File: config.mk
export PLATFORM = asap7
export DESIGN_NAME = alu_reservation_station
export DESIGN_NICKNAME = d
export VERILOG_FILES = /design/src/rtl/core_types_pkg.sv /design/src/rtl/alu_rs_oldest_ready_select.sv /design/src/rtl/alu_reservation_station.sv
export SDC_FILE = /design/constraint.sdc
export NUM_CORES = 1
export LEC_CHECK = 0
export BUFFER_PORTS_ARGS = -buffer_cell BUFx2_ASAP7_75t_R
export CORE_MARGIN = 1.2
export CORE_UTILIZATION = 30
export CORNER = BC
export CTS_CLUSTER_DIAMETER = 10
export DETAILED_ROUTE_END_ITERATION = 8
export GPL_ROUTABILITY_DRIVEN = 1
export PLACE_DENSITY = 0.49
export SYNTH_ARGS = -nofsm -noshare
export SYNTH_HDL_FRONTEND = slang
export SYNTH_SLANG_ARGS = --single-unit
File: constraint.sdc
# times in ps, capacitances in fF
create_clock -name CLK -period 620 [get_ports CLK]
set_clock_uncertainty 10 [all_clocks]
set_input_delay 31 -clock CLK [delete_from_list [all_inputs] [get_ports CLK]]
set_output_delay 31 -clock CLK [all_outputs]
set_load 1 [all_outputs]
File: src/rtl/core_types_pkg.sv
// Shared dispatch-unit types: physical register tags, ROB indices and the
// ALU reservation station entry layout.
package core_types_pkg;

    localparam int PHYS_REG_TAG_W             = 6;
    localparam int ROB_INDEX_W                = 6;
    localparam int ALU_RS_NUM_ENTRIES_DEFAULT = 4;

    typedef logic [PHYS_REG_TAG_W-1:0] phys_reg_tag_t;
    typedef logic [ROB_INDEX_W-1:0]    rob_index_t;

    typedef struct packed {
        logic          valid;
        logic [3:0]    op;
        logic [15:0]   imm;
        phys_reg_tag_t source_0_tag;
        phys_reg_tag_t source_1_tag;
        logic          source_0_ready;
        logic          source_1_ready;
        phys_reg_tag_t dest_tag;
        rob_index_t    rob_index;
    } alu_rs_entry_t;

    // True when any valid complete bus broadcasts this tag.
    function automatic logic tag_hit(
        input phys_reg_tag_t tag,
        input logic [2:0]    bus_valid,
        input phys_reg_tag_t bus_0_tag,
        input phys_reg_tag_t bus_1_tag,
        input phys_reg_tag_t bus_2_tag
    );
        return (bus_valid[0] && bus_0_tag == tag) ||
               (bus_valid[1] && bus_1_tag == tag) ||
               (bus_valid[2] && bus_2_tag == tag);
    endfunction

endpackage

File: src/rtl/alu_rs_oldest_ready_select.sv
// Priority encoder: reports whether any bit of ready_vec is set and the
// lowest set index (slot 0 is the oldest entry).
module alu_rs_oldest_ready_select #(
    parameter int NUM_ENTRIES = 4,
    parameter int IDX_W       = $clog2(NUM_ENTRIES)
) (
    input  logic [NUM_ENTRIES-1:0] ready_vec,
    output logic                   found,
    output logic [IDX_W-1:0]       index
);

    // NOTE: defaults first so every path assigns both outputs and no latch is inferred.
    always_comb begin
        found = 1'b0;
        index = '0;
        for (int i = NUM_ENTRIES - 1; i >= 0; i--) begin
            if (ready_vec[i]) begin
                found = 1'b1;
                index = IDX_W'(i);
            end
        end
    end

endmodule

File: src/rtl/alu_reservation_station.sv
// Age-ordered ALU reservation station with complete-bus wakeup and oldest-ready issue.
// Optional macro ALU_RS_SAME_CYCLE_WAKEUP_EN lets select see this cycle's bus matches.
module alu_reservation_station
    import core_types_pkg::*;
#(
    parameter int ALU_RS_NUM_ENTRIES = ALU_RS_NUM_ENTRIES_DEFAULT
) (
    input  logic          CLK,
    input  logic          nRST,
    output logic          DUT_error,
    input  logic          dispatch_valid,
    output logic          dispatch_ready,
    input  logic [3:0]    dispatch_op,
    input  logic [15:0]   dispatch_imm,
    input  phys_reg_tag_t dispatch_source_0_phys_reg_tag,
    input  logic          dispatch_source_0_ready,
    input  phys_reg_tag_t dispatch_source_1_phys_reg_tag,
    input  logic          dispatch_source_1_ready,
    input  phys_reg_tag_t dispatch_dest_phys_reg_tag,
    input  rob_index_t    dispatch_rob_index,
    input  logic          complete_bus_0_valid,
    input  phys_reg_tag_t complete_bus_0_dest_phys_reg_tag,
    input  logic          complete_bus_1_valid,
    input  phys_reg_tag_t complete_bus_1_dest_phys_reg_tag,
    input  logic          complete_bus_2_valid,
    input  phys_reg_tag_t complete_bus_2_dest_phys_reg_tag,
    output logic          issue_valid,
    input  logic          issue_ready,
    output logic [3:0]    issue_op,
    output logic [15:0]   issue_imm,
    output phys_reg_tag_t issue_source_0_phys_reg_tag,
    output phys_reg_tag_t issue_source_1_phys_reg_tag,
    output phys_reg_tag_t issue_dest_phys_reg_tag,
    output rob_index_t    issue_rob_index,
    input  logic          flush
);

    localparam int N     = ALU_RS_NUM_ENTRIES;
    localparam int IDX_W = $clog2(N);
    localparam int CNT_W = $clog2(N + 1);

    alu_rs_entry_t entries      [N];
    alu_rs_entry_t entries_next [N];
    alu_rs_entry_t entries_ext  [N+1];
    logic [CNT_W-1:0] count, count_next, count_after_issue;
    logic             error_next;

    logic [N-1:0]     ready_vec;
    logic             sel_found;
    logic [IDX_W-1:0] sel_idx;
    logic             issue_fire, dispatch_fire;
    logic [2:0]       bus_valid;
    alu_rs_entry_t    new_entry, shifted;

    assign bus_valid      = {complete_bus_2_valid, complete_bus_1_valid, complete_bus_0_valid};
    assign dispatch_ready = count < CNT_W'(N);
    assign dispatch_fire  = dispatch_valid & dispatch_ready;
    assign issue_valid    = sel_found;
    assign issue_fire     = sel_found & issue_ready;

    always_comb begin
        ready_vec = '0;
        for (int i = 0; i < N; i++) begin
`ifdef ALU_RS_SAME_CYCLE_WAKEUP_EN
            ready_vec[i] = entries[i].valid &
                (entries[i].source_0_ready | tag_hit(entries[i].source_0_tag, bus_valid,
                    complete_bus_0_dest_phys_reg_tag, complete_bus_1_dest_phys_reg_tag,
                    complete_bus_2_dest_phys_reg_tag)) &
                (entries[i].source_1_ready | tag_hit(entries[i].source_1_tag, bus_valid,
                    complete_bus_0_dest_phys_reg_tag, complete_bus_1_dest_phys_reg_tag,
                    complete_bus_2_dest_phys_reg_tag));
`else
            ready_vec[i] = entries[i].valid & entries[i].source_0_ready & entries[i].source_1_ready;
`endif
        end
    end

    alu_rs_oldest_ready_select #(
        .NUM_ENTRIES (N),
        .IDX_W       (IDX_W)
    ) u_select (
        .ready_vec (ready_vec),
        .found     (sel_found),
        .index     (sel_idx)
    );

    // Payload is zero whenever nothing is presented.
    always_comb begin
        issue_op                    = '0;
        issue_imm                   = '0;
        issue_source_0_phys_reg_tag = '0;
        issue_source_1_phys_reg_tag = '0;
        issue_dest_phys_reg_tag     = '0;
        issue_rob_index             = '0;
        for (int i = 0; i < N; i++) begin
            if (sel_found && IDX_W'(i) == sel_idx) begin
                issue_op                    = entries[i].op;
                issue_imm                   = entries[i].imm;
                issue_source_0_phys_reg_tag = entries[i].source_0_tag;
                issue_source_1_phys_reg_tag = entries[i].source_1_tag;
                issue_dest_phys_reg_tag     = entries[i].dest_tag;
                issue_rob_index             = entries[i].rob_index;
            end
        end
    end

    always_comb begin
        for (int i = 0; i < N; i++) entries_ext[i] = entries[i];
        entries_ext[N] = '0;

        new_entry                = '0;
        new_entry.valid          = 1'b1;
        new_entry.op             = dispatch_op;
        new_entry.imm            = dispatch_imm;
        new_entry.source_0_tag   = dispatch_source_0_phys_reg_tag;
        new_entry.source_1_tag   = dispatch_source_1_phys_reg_tag;
        new_entry.dest_tag       = dispatch_dest_phys_reg_tag;
        new_entry.rob_index      = dispatch_rob_index;
        new_entry.source_0_ready = dispatch_source_0_ready | tag_hit(dispatch_source_0_phys_reg_tag,
            bus_valid, complete_bus_0_dest_phys_reg_tag, complete_bus_1_dest_phys_reg_tag,
            complete_bus_2_dest_phys_reg_tag);
        new_entry.source_1_ready = dispatch_source_1_ready | tag_hit(dispatch_source_1_phys_reg_tag,
            bus_valid, complete_bus_0_dest_phys_reg_tag, complete_bus_1_dest_phys_reg_tag,
            complete_bus_2_dest_phys_reg_tag);

        count_after_issue = count - CNT_W'(issue_fire);
        count_next        = count_after_issue + CNT_W'(dispatch_fire);
        shifted           = '0;

        // Compact over the issued slot, then apply wakeup to the (possibly shifted) copy.
        for (int i = 0; i < N; i++) begin
            shifted = (issue_fire && i >= int'(sel_idx)) ? entries_ext[i+1] : entries_ext[i];
            shifted.source_0_ready = shifted.source_0_ready | tag_hit(shifted.source_0_tag,
                bus_valid, complete_bus_0_dest_phys_reg_tag, complete_bus_1_dest_phys_reg_tag,
                complete_bus_2_dest_phys_reg_tag);
            shifted.source_1_ready = shifted.source_1_ready | tag_hit(shifted.source_1_tag,
                bus_valid, complete_bus_0_dest_phys_reg_tag, complete_bus_1_dest_phys_reg_tag,
                complete_bus_2_dest_phys_reg_tag);
            entries_next[i] = shifted;
            if (dispatch_fire && CNT_W'(i) == count_after_issue) entries_next[i] = new_entry;
        end

        error_next = (dispatch_valid & ~dispatch_ready & ~flush) | (issue_fire & (count == '0));

        if (flush) begin
            for (int i = 0; i < N; i++) entries_next[i].valid = 1'b0;
            count_next = '0;
        end
    end

    // NOTE: the entry array is small and its contents drive issue payload, so it is
    // reset in full; a non-reset storage array would leave X on the outputs.
    always_ff @(posedge CLK or negedge nRST) begin
        if (!nRST) begin
            for (int i = 0; i < N; i++) entries[i] <= '0;
            count     <= '0;
            DUT_error <= 1'b0;
        end else begin
            for (int i = 0; i < N; i++) entries[i] <= entries_next[i];
            count     <= count_next;
            DUT_error <= error_next;
        end
    end

endmodule

==> results of run 1 <==
[cells by family after synthesis]
group                  synth area share [%]
AO/OA/AOI/OAI                          29.4
XOR/XNOR                               9.55
buffers and inverters                  7.75
flip-flops                             35.2
other                                0.0211
AND/OR/NAND/NOR                        18.1
[synthesized netlist by cell type, drive strengths merged, types with 8 or more instances]
master	n	area share, %
DFFASRHQN	192	35
OA21	27	1.3
OR3	35	1.5
AND2	73	3.1
XNOR2	111	8.6
BUF	144	5.4
AO21	240	10
OA222	46	3.9
AOI211	34	2.9
NAND2	99	4.2
OA211	72	4.1
INV	109	2.3
OAI21	57	3.2
XOR2	12	0.93
AND3	98	4.1
AO32	15	0.85
AND4	38	1.9
NOR2	38	1.7
OR2	8	0.34
AOI21	12	0.68
[area by class of cell]
cell class / count / area [µm²] / area share [%]
tie: 192 / 8.40 / 3.48
sequential: 192 / 72.8 / 30.2
clock inverter: 9 / 2.00 / 0.828
inverter: 109 / 4.78 / 1.98
tap: 241 / 7.03 / 2.91
clock buffer: 23 / 6.55 / 2.71
timing repair buffer: 292 / 21.6 / 8.96
multi-input combinational: 1062 / 118 / 48.9
[metal layers]
metal  share of wire [%]  GRT usage [%]
M7                 0.015              0
M3                    48           18.6
M2                    41           23.5
M5                   1.6           1.63
M4                   9.1           2.23
M6                     0              0
[state kept, by name, summed over array words and instances (netlist names)]
register / flops
DUT_error: 1
entries: 188
count: 3
[where the power goes]
| group | total (mW) | leakage, nW | internal (mW) | switching [mW] |
|---|---|---|---|---|
| Clock | 0.534 | 7.36 | 0.315 | 0.219 |
| Combinational | 2.12 | 99.4 | 1.18 | 0.943 |
| Sequential | 1.07 | 21.8 | 0.807 | 0.267 |
| Total | 3.73 | 129 | 2.30 | 1.43 |
[path summary, 6_finish.rpt]
path | start | to | slack, ps
worst max-delay path | entries[153]$_DFF_PN0_ | issue_source_1_phys_reg_tag[1] | 141
worst min-delay path | flush | entries[46]$_DFFE_PN0P_ | 6
worst max register to register | entries[153]$_DFF_PN0_ | entries[128]$_DFFE_PN0P_ | 204
worst min register to register | entries[46]$_DFFE_PN0P_ | entries[46]$_DFFE_PN0P_ | 39
max in group asynchronous | nRST | entries[134]$_DFFE_PN0P_ | 445
min in group asynchronous | nRST | entries[55]$_DFFE_PN0P_ | 6
[worst register-to-register path, stage by stage (launching register included)]
cell and delay [ps]:
DFFASRHQNx1 60, OA33x2 66, AO21x1 86, OR3x1 39
AOI21x1 12, BUFx3 59, AOI211x1 45, AO21x1 22
BUFx2 14
[what timing repair did]
item / 4_1_cts / 5_1_grt
hold buffers: 161 / 1
endpoints found under the hold margin: 229 / 3
setup endpoints to repair: 0 / 0
==> reports/metrics.csv, run 1 <==
stage;metric;value;unit
timing;Max Fclk;2.09;GHz
timing;Tightest Pin Transition;235;ps
global_route;vias in the first global route;15000;
cells_and_area;Ant. Diodes;0;
critical_path;CP top delay family;simple AND/OR/NAND/NOR gates;
timing;WHS;5.91;ps
detailed_routing;M4 WL;600;µm
floorplan;Initial Util;30.5;%
floorplan;Die H;28.7;µm
power;Max VDD drop;4920;µV
cells_and_area;share of cells above drive strength 1;37.5;%
synthesis;Synth Flop Type;DFFASRHQNx1;
placement;Post-DP HPWL;4080;µm
timing;Fin. Hold Viols;0;
placement;input/output buffers;118;
placement;Inst Count DP;1926;
power;static leakage;129;nW
clock_network;CTS Root Cell;BUFx8;
cells_and_area;most common cell after layout, fill and taps aside;BUFx2;
run;Max-Cap Viols;0;
timing;max-slew violation count;0;
timing;setup TNS;0;ps
clock_network;setup bufs post-CTS;0;
placement;gpl congestion;0.594;
cells_and_area;Layout Nets;1938;
detailed_routing;Post-Route WL;6570;µm
synthesis;synthesis warning total;1;
critical_path;Crit Path Class;flip-flop to output pin;
placement;post-place setup slack;213;ps
critical_path;buffers and inverters on the worst path;3;
synthesis;register area share after synthesis;35.2;%
cells_and_area;synth-to-layout area growth;16.6;%
clock_network;# resized after CTS;0;
detailed_routing;Residual DRC;0;
global_route;first-pass GRT wire length;9500;µm
detailed_routing;number of nets with antenna violations after routing;0;
clock_network;CTS Buf Count;17;
cells_and_area;fillers;3306;
critical_path;crit-path most repeated cell;BUFx3;
power;Pwr Total;3.73;mW
clock_network;CTS tree;done;
floorplan;core area;679;µm²
clock_network;clock tree buffer depth;2;
detailed_routing;WL/cell;3.10;µm
floorplan;Ports;119;
placement;Placed Instance Area;221;µm²
detailed_routing;average vias per placed instance;8.06;
cells_and_area;Non-Filler Instances;2120;
detailed_routing;DR pass1 iterations;4;
status;outcome;finished, final reports clean;
cells_and_area;fin area;241;µm²
cells_and_area;Final Util;35.5;%
timing;RSZ-0062 raised after global routing;false;
clock_network;clock sinks;192;
timing;Setup violations, final;0;
detailed_routing;M3 WL post-DR;3180;µm
min_path;Hold Crit Depth;5;
cells_and_area;commonest cells after routing, fill and taps aside;BUFx2, AO21x1, DFFASRHQNx1, TIEHIx1, XNOR2x2;
synthesis;Post-synth ARST share;100;%
clock_network;CTS clock-pin slew for the worst setup and hold paths;13;ps
floorplan;Die Area;821;µm²
min_path;hold crit path type;input pin to flip-flop;
critical_path;Critical Path Start Type;flip-flop;
detailed_routing;initial drt markers;526;
synthesis;Mapped Area;207;µm²
critical_path;Critical Path Stages;7;
global_route;largest net degree at the start of global routing;86;
synthesis;cell count after synthesis;1508;
timing;final setup margin;141;ps
critical_path;Critical Path RT;579;ps
critical_path;CP Capture Type;output pin;
clock_network;H-tree depth;4;
timing;slew margin rel.;26.5;%
power;pwr/cell area;15500;nW/µm²
synthesis;syn avg cell area;0.137;µm²
critical_path;worst reg2reg path depth;8;
detailed_routing;Routed M2 length;2680;µm
floorplan;die width;28.7;µm
critical_path;arrival time worst endpoint;438;ps
critical_path;CP Max Fanout;31;
critical_path;Crit-path slowest cell;OR3x1;
synthesis;post-synthesis register bit count;192;
critical_path;worst stage delay on the critical path;63;ps
timing;crit path time final;479;ps
detailed_routing;vias;17100;
global_route;global-route usage over all layers;9.43;%
floorplan;row count;96;
critical_path;worst path cell trace;OR3x1 -> BUFx3 -> NAND2x1 -> BUFx3 -> OA222x2 -> OAI21x1 -> BUFx2;
clock_network;Worst-Skew Late Latency;64;ps
timing;Tcrit/Tclk final;77.3;%
global_route;GR Overflow Total;0;
synthesis;post-synth cell types;40;
Note: power is estimated with default switching activity, not from simulation.
==> inputs of run 2 (changes only) <==
- clock period: 620 -> 492 ps (I/O delays scaled with it)
==> run 2 against run 1 <==
- global-route usage decreased by 0.062 points
- sequential share of layout area decreased by 0.51 points
- sequential power increased by 26%
- non-clock buffer count increased by 49
- clock-buffer cell count decreased by 5
- critical path depth decreased by 1
- cell count increased by 2.3%
- routed wire length decreased by 0.53%
- first-iteration DRC count decreased by 22%
- worst setup slack got worse by 57 ps
- hold slack got worse by 3.2 ps
- highest routed layer is now M5
==> reports/metrics.csv, run 2 (synthesized netlist as in run 1, its figures left out) <==
stage;metric;value;unit
placement;post-place setup slack;135;ps
detailed_routing;Residual DRC;0;
cells_and_area;Layout Nets;1987;
cells_and_area;flip-flop and latch area;72.8;µm²
cells_and_area;commonest cells after routing, fill and taps aside;BUFx2, AO21x1, DFFASRHQNx1, TIEHIx1, XNOR2x2;
critical_path;worst path cell trace;OR3x1 -> NAND2x1 -> BUFx6f -> OA222x2 -> OAI21x1 -> BUFx2;
floorplan;Die Area;821;µm²
floorplan;Die H;28.7;µm
power;Pwr Total;4.69;mW
timing;Setup violations, final;0;
detailed_routing;WL/cell;3.01;µm
global_route;GR Overflow Total;0;
detailed_routing;number of nets with antenna violations after routing;0;
cells_and_area;Largest Register;entries;
global_route;first-pass GRT wire length;9440;µm
cells_and_area;Ant. Diodes;0;
min_path;Hold Crit Depth;4;
floorplan;Ports;119;
cells_and_area;Final Util;36.1;%
critical_path;Critical Path Start Type;flip-flop;
placement;Post-DP HPWL;4140;µm
critical_path;reg2reg end;entries[60]$_DFF_PN0_;
cells_and_area;multi-input logic area;118;µm²
placement;input/output buffers;118;
cells_and_area;synth-to-layout area growth;18.6;%
cells_and_area;Non-Filler Instances;2169;
power;Max VDD drop;5050;µV
clock_network;clock sinks;192;
timing;RSZ-0062 raised after global routing;false;
detailed_routing;DR pass1 iterations;4;
cells_and_area;Top Registers;entries x188, count x3, DUT_error x1;
clock_network;Worst-Skew Late Latency;65;ps
clock_network;clock tree buffer depth;2;
timing;Tcrit/Tclk final;83.0;%
clock_network;CTS tree;done;
clock_network;CTS Root Cell;BUFx8;
clock_network;CTS Buf Count;17;
placement;gpl congestion;0.586;
power;pwr/cell area;19100;nW/µm²
timing;WHS;2.72;ps
critical_path;Critical Path RT;457;ps
cells_and_area;fin area;245;µm²
floorplan;row count;96;
timing;final setup margin;83.6;ps
critical_path;FF-to-FF setup slack;120;ps
detailed_routing;vias;17200;
floorplan;Initial Util;30.5;%
clock_network;# resized after CTS;0;
critical_path;r2r startpoint;entries[187]$_DFFE_PN0P_;
timing;setup TNS;0;ps
critical_path;Crit Path Class;flip-flop to output pin;
critical_path;arrival time worst endpoint;374;ps
run;Max-Cap Viols;0;
clock_network;H-tree depth;4;
cells_and_area;fillers;3324;
timing;Tightest Pin Transition;252;ps
power;static leakage;131;nW
global_route;largest net degree at the start of global routing;66;
placement;Inst Count DP;1933;
critical_path;Crit-path slowest cell;NAND2x1;
global_route;vias in the first global route;15200;
global_route;global-route usage over all layers;9.36;%
timing;crit path time final;408;ps
clock_network;CTS clock-pin slew for the worst setup and hold paths;12;ps
critical_path;CP Max Fanout;27;
cells_and_area;most common cell after layout, fill and taps aside;BUFx2;
min_path;hold crit path type;input pin to flip-flop;
critical_path;worst reg2reg path depth;8;
cells_and_area;Largest register FFs;188;
critical_path;Critical path origin;entries[187]$_DFFE_PN0P_;
floorplan;die width;28.7;µm
floorplan;core area;679;µm²
detailed_routing;average vias per placed instance;7.95;
clock_network;setup bufs post-CTS;0;
timing;Fin. Hold Viols;0;
status;outcome;finished, final reports clean;
critical_path;CP Capture Type;output pin;
cells_and_area;share of cells above drive strength 1;39.1;%
detailed_routing;initial drt markers;411;
min_path;Hold Path End;entries[22]$_DFF_PN0_;
min_path;Hold Path Origin;dispatch_source_0_phys_reg_tag[2];
timing;max-slew violation count;0;
timing;slew margin rel.;21.4;%
detailed_routing;Post-Route WL;6540;µm
timing;Max Fclk;2.45;GHz
critical_path;worst stage delay on the critical path;76;ps
placement;Placed Instance Area;222;µm²
## run 2: power breakdown
part,internal (mW),total [mW],switching (mW)
combinational,1.50,2.69,1.19
sequential,1.02,1.35,0.337
clock,0.352,0.647,0.295
## run 2: critical path: cells and delay by family (launching register included)
kind	cells	cell delay, ps
compound gates	2	41
simple gates	2	140
buf+inv	2	51
flops	1	59
## run 2: area by class of cell
class | instances | area share, %
clock buffers | 18 | 2.26
clock inverters | 14 | 1.33
inverters | 109 | 1.95
multi-input cells | 1062 | 48.1
flip-flops and latches | 192 | 29.7
well taps | 241 | 2.86
tie cells | 192 | 3.42
repair buffers | 341 | 10.4
## run 2: how the worst max path moves through the flow
stage / to / slack [ps] / cells after the start
after global placement: entries[12]$_DFF_PN0_ / 137 / 8
after CTS: issue_source_0_phys_reg_tag[4] / 84 / 6
after floorplan: entries[107]$_DFF_PN0_ / 210 / 9
after detailed placement: entries[12]$_DFF_PN0_ / 135 / 8
after global routing: issue_source_0_phys_reg_tag[4] / 69 / 6
final: issue_source_0_phys_reg_tag[1] / 84 / 6
## run 2: layer usage
metal | routed length [µm] | vias up | global-route usage (%)
M2 | 2590 | 9970 | 22.2
M6 | 0 | 0 | 0
M7 | 0 | - | 0
M3 | 3250 | 1175 | 19.2
M1 | - | 5996 | -
M4 | 583 | 99 | 2.44
M5 | 109 | 0 | 1.59
## run 2: repair_timing
action / CTS / global route
endpoints found under the hold margin: 268 / 11
endpoints found under the setup margin: 0 / 0
hold buffers: 199 / 5
==> inputs of run 3 (changes only) <==
- PLACE_DENSITY: 0.49 -> 0.5
- clock period: 492 -> 330 ps (I/O delays scaled with it)
==> run 3 against run 2 <==
- hold slack gained 0.49 ps
- cell count increased by 3.2%
- combinational power rose by 54%
- die area unchanged
- critical endpoint is now entries[59]$_DFF_PN0_
- largest power group unchanged
==> reports/metrics.csv, run 3 (synthesized netlist as in run 1, its figures left out) <==
stage;metric;value;unit
global_route;GRT M4 Usage;2.37;%
power;Flop pwr share;28.0;%
critical_path;Critical Path Start Type;flip-flop;
clock_network;Worst-Skew Late Latency;65;ps
global_route;global-route M3 utilization;19.9;%
cells_and_area;Layout Nets;2057;
clock_network;CTS tree;done;
placement;post-place setup slack;27.9;ps
global_route;GR Overflow Total;0;
detailed_routing;Post-Route WL;6720;µm
clock_network;CTS clock-pin slew for the worst setup and hold paths;12;ps
power;switching share of power;38.3;%
cells_and_area;commonest cells after routing, fill and taps aside;BUFx2, AO21x1, DFFASRHQNx1, TIEHIx1, XNOR2x2;
timing;RSZ-0062 raised after global routing;false;
floorplan;core area;679;µm²
placement;Post-DP HPWL;4230;µm
run;Max-Cap Viols;0;
critical_path;CP Capture Type;flip-flop;
cells_and_area;Largest Register;entries;
global_route;largest net degree at the start of global routing;73;
global_route;M2 usage;23.1;%
placement;gpl congestion;0.581;
placement;input/output buffers;118;
power;pwr/cell area;28300;nW/µm²
timing;Tightest Pin Transition;229;ps
power;clock power share;14.1;%
timing;setup TNS;0;ps
cells_and_area;most common cell after layout, fill and taps aside;BUFx2;
status;outcome;finished, final reports clean;
floorplan;die width;28.7;µm
timing;Tcrit/Tclk final;97.4;%
critical_path;arrival time worst endpoint;359;ps
cells_and_area;Top Registers;entries x188, count x3, DUT_error x1;
global_route;global-route usage over all layers;9.67;%
power;Max VDD drop;8930;µV
timing;Fin. Hold Viols;0;
detailed_routing;Residual DRC;0;
global_route;GRT busiest layer;M2;
power;static leakage;140;nW
cells_and_area;synth-to-layout area growth;21.9;%
global_route;vias in the first global route;15800;
timing;slew margin rel.;28.6;%
cells_and_area;Ant. Diodes;0;
detailed_routing;vias;17500;
cells_and_area;fillers;3347;
power;sw power;2.74;mW
cells_and_area;Non-Filler Instances;2239;
floorplan;Initial Util;30.5;%
power;combinational share of power;57.9;%
timing;Setup violations, final;0;
detailed_routing;initial drt markers;463;
detailed_routing;WL/cell;3.00;µm
critical_path;CP Max Fanout;20;
detailed_routing;DR pass1 iterations;5;
critical_path;Critical Path RT;367;ps
clock_network;CTS Root Cell;BUFx8;
clock_network;clock tree buffer depth;2;
timing;crit path time final;322;ps
min_path;hold crit path type;input pin to flip-flop;
floorplan;Ports;119;
clock_network;CTS Buf Count;17;
clock_network;clock sinks;192;
timing;max-slew violation count;0;
global_route;first-pass GRT wire length;9750;µm
floorplan;row count;96;
timing;Max Fclk;3.11;GHz
clock_network;H-tree depth;4;
detailed_routing;average vias per placed instance;7.83;
floorplan;Die Area;821;µm²
placement;Inst Count DP;1959;
critical_path;Crit Path Class;flip-flop to flip-flop;
cells_and_area;share of cells above drive strength 1;41.3;%
timing;final setup margin;8.47;ps
floorplan;Die H;28.7;µm
detailed_routing;number of nets with antenna violations after routing;0;
cells_and_area;Largest register FFs;188;
power;Int Power;4.40;mW
-- run 3: changes by cell type in the layout (fill, tap and decap cells not counted), sizes merged --
cell     before  now
BUF         359  433
CKINVDC       8    6
INV         115  113
-- run 3: power by group through the flow --
stage / Combinational, mW / Clock (mW) / Sequential, mW
after global routing: 4.30 / 1.04 / 2.03
after detailed placement: 3.88 / 0 / 2.01
after CTS: 4.10 / 1.01 / 2.00
final: 4.13 / 1.01 / 2.00
after floorplan: 3.47 / 0 / 1.88
after global placement: 3.86 / 0 / 2.01
-- run 3: worst paths after layout --
kind	from	to	slack, ps	depth (start not counted)
worst min register to register	entries[46]$_DFFE_PN0P_	entries[46]$_DFFE_PN0P_	44	1
worst max register to register	entries[153]$_DFF_PN0_	entries[59]$_DFF_PN0_	8	10
min in group asynchronous	nRST	entries[160]$_DFF_PN0_	13	6
worst min-delay path	flush	entries[46]$_DFFE_PN0P_	3	6
worst max-delay path	entries[153]$_DFF_PN0_	entries[59]$_DFF_PN0_	8	10
max in group asynchronous	nRST	entries[136]$_DFFE_PN0P_	203	6
-- run 3: metal layers --
layer / wire (µm) / share of wire, %
M6: 0 / 0
M2: 2650 / 39
M4: 616 / 9.2
M5: 116 / 1.7
M3: 3340 / 50
M7: 0 / 0
-- run 3: repair_timing --
item / in CTS / in global routing
endpoints found under the setup margin: 44 / 37
resized for setup: 8 / 1
setup buffers: 0 / 9
endpoints found under the hold margin: 246 / 0
pin swaps: 1 / 4
hold buffers: 236 / 0
cloned: 2 / 1
-- run 3: per-stage QoR --
stage | power [mW] | utilization (%) | area [µm²] | hold slack, ps
after floorplan | 5.36 | - | 215 | -10.4
after global routing | 7.37 | 37.1 | 252 | 1.38
after global placement | 5.88 | 33.1 | 225 | 20.6
after detailed placement | 5.89 | 33.1 | 225 | 20.6
after CTS | 7.11 | 37.0 | 251 | 0.344
final | 7.14 | 37.1 | 252 | 3.22
-- run 3: cell type report --
cell class,count,area (µm²),share of cell area [%]
clock buffer,22,6.30,2.50
clock inverter,10,2.43,0.966
inverter,109,4.78,1.90
multi-input combinational,1062,118,46.8
sequential,192,72.8,28.9
tap,241,7.03,2.79
tie,192,8.40,3.33
timing repair buffer,411,32.3,12.8
-- run 3: worst max-delay path, cell delays in order (launching register included) --
cell         delay (ps)
DFFASRHQNx1          43
BUFx3                20
NOR3x2               22
OA31x2               43
BUFx6f               25
AND2x2               28
OA33x2               23
AND4x1               23
AO32x1               22
OA31x2               20
BUFx2                12
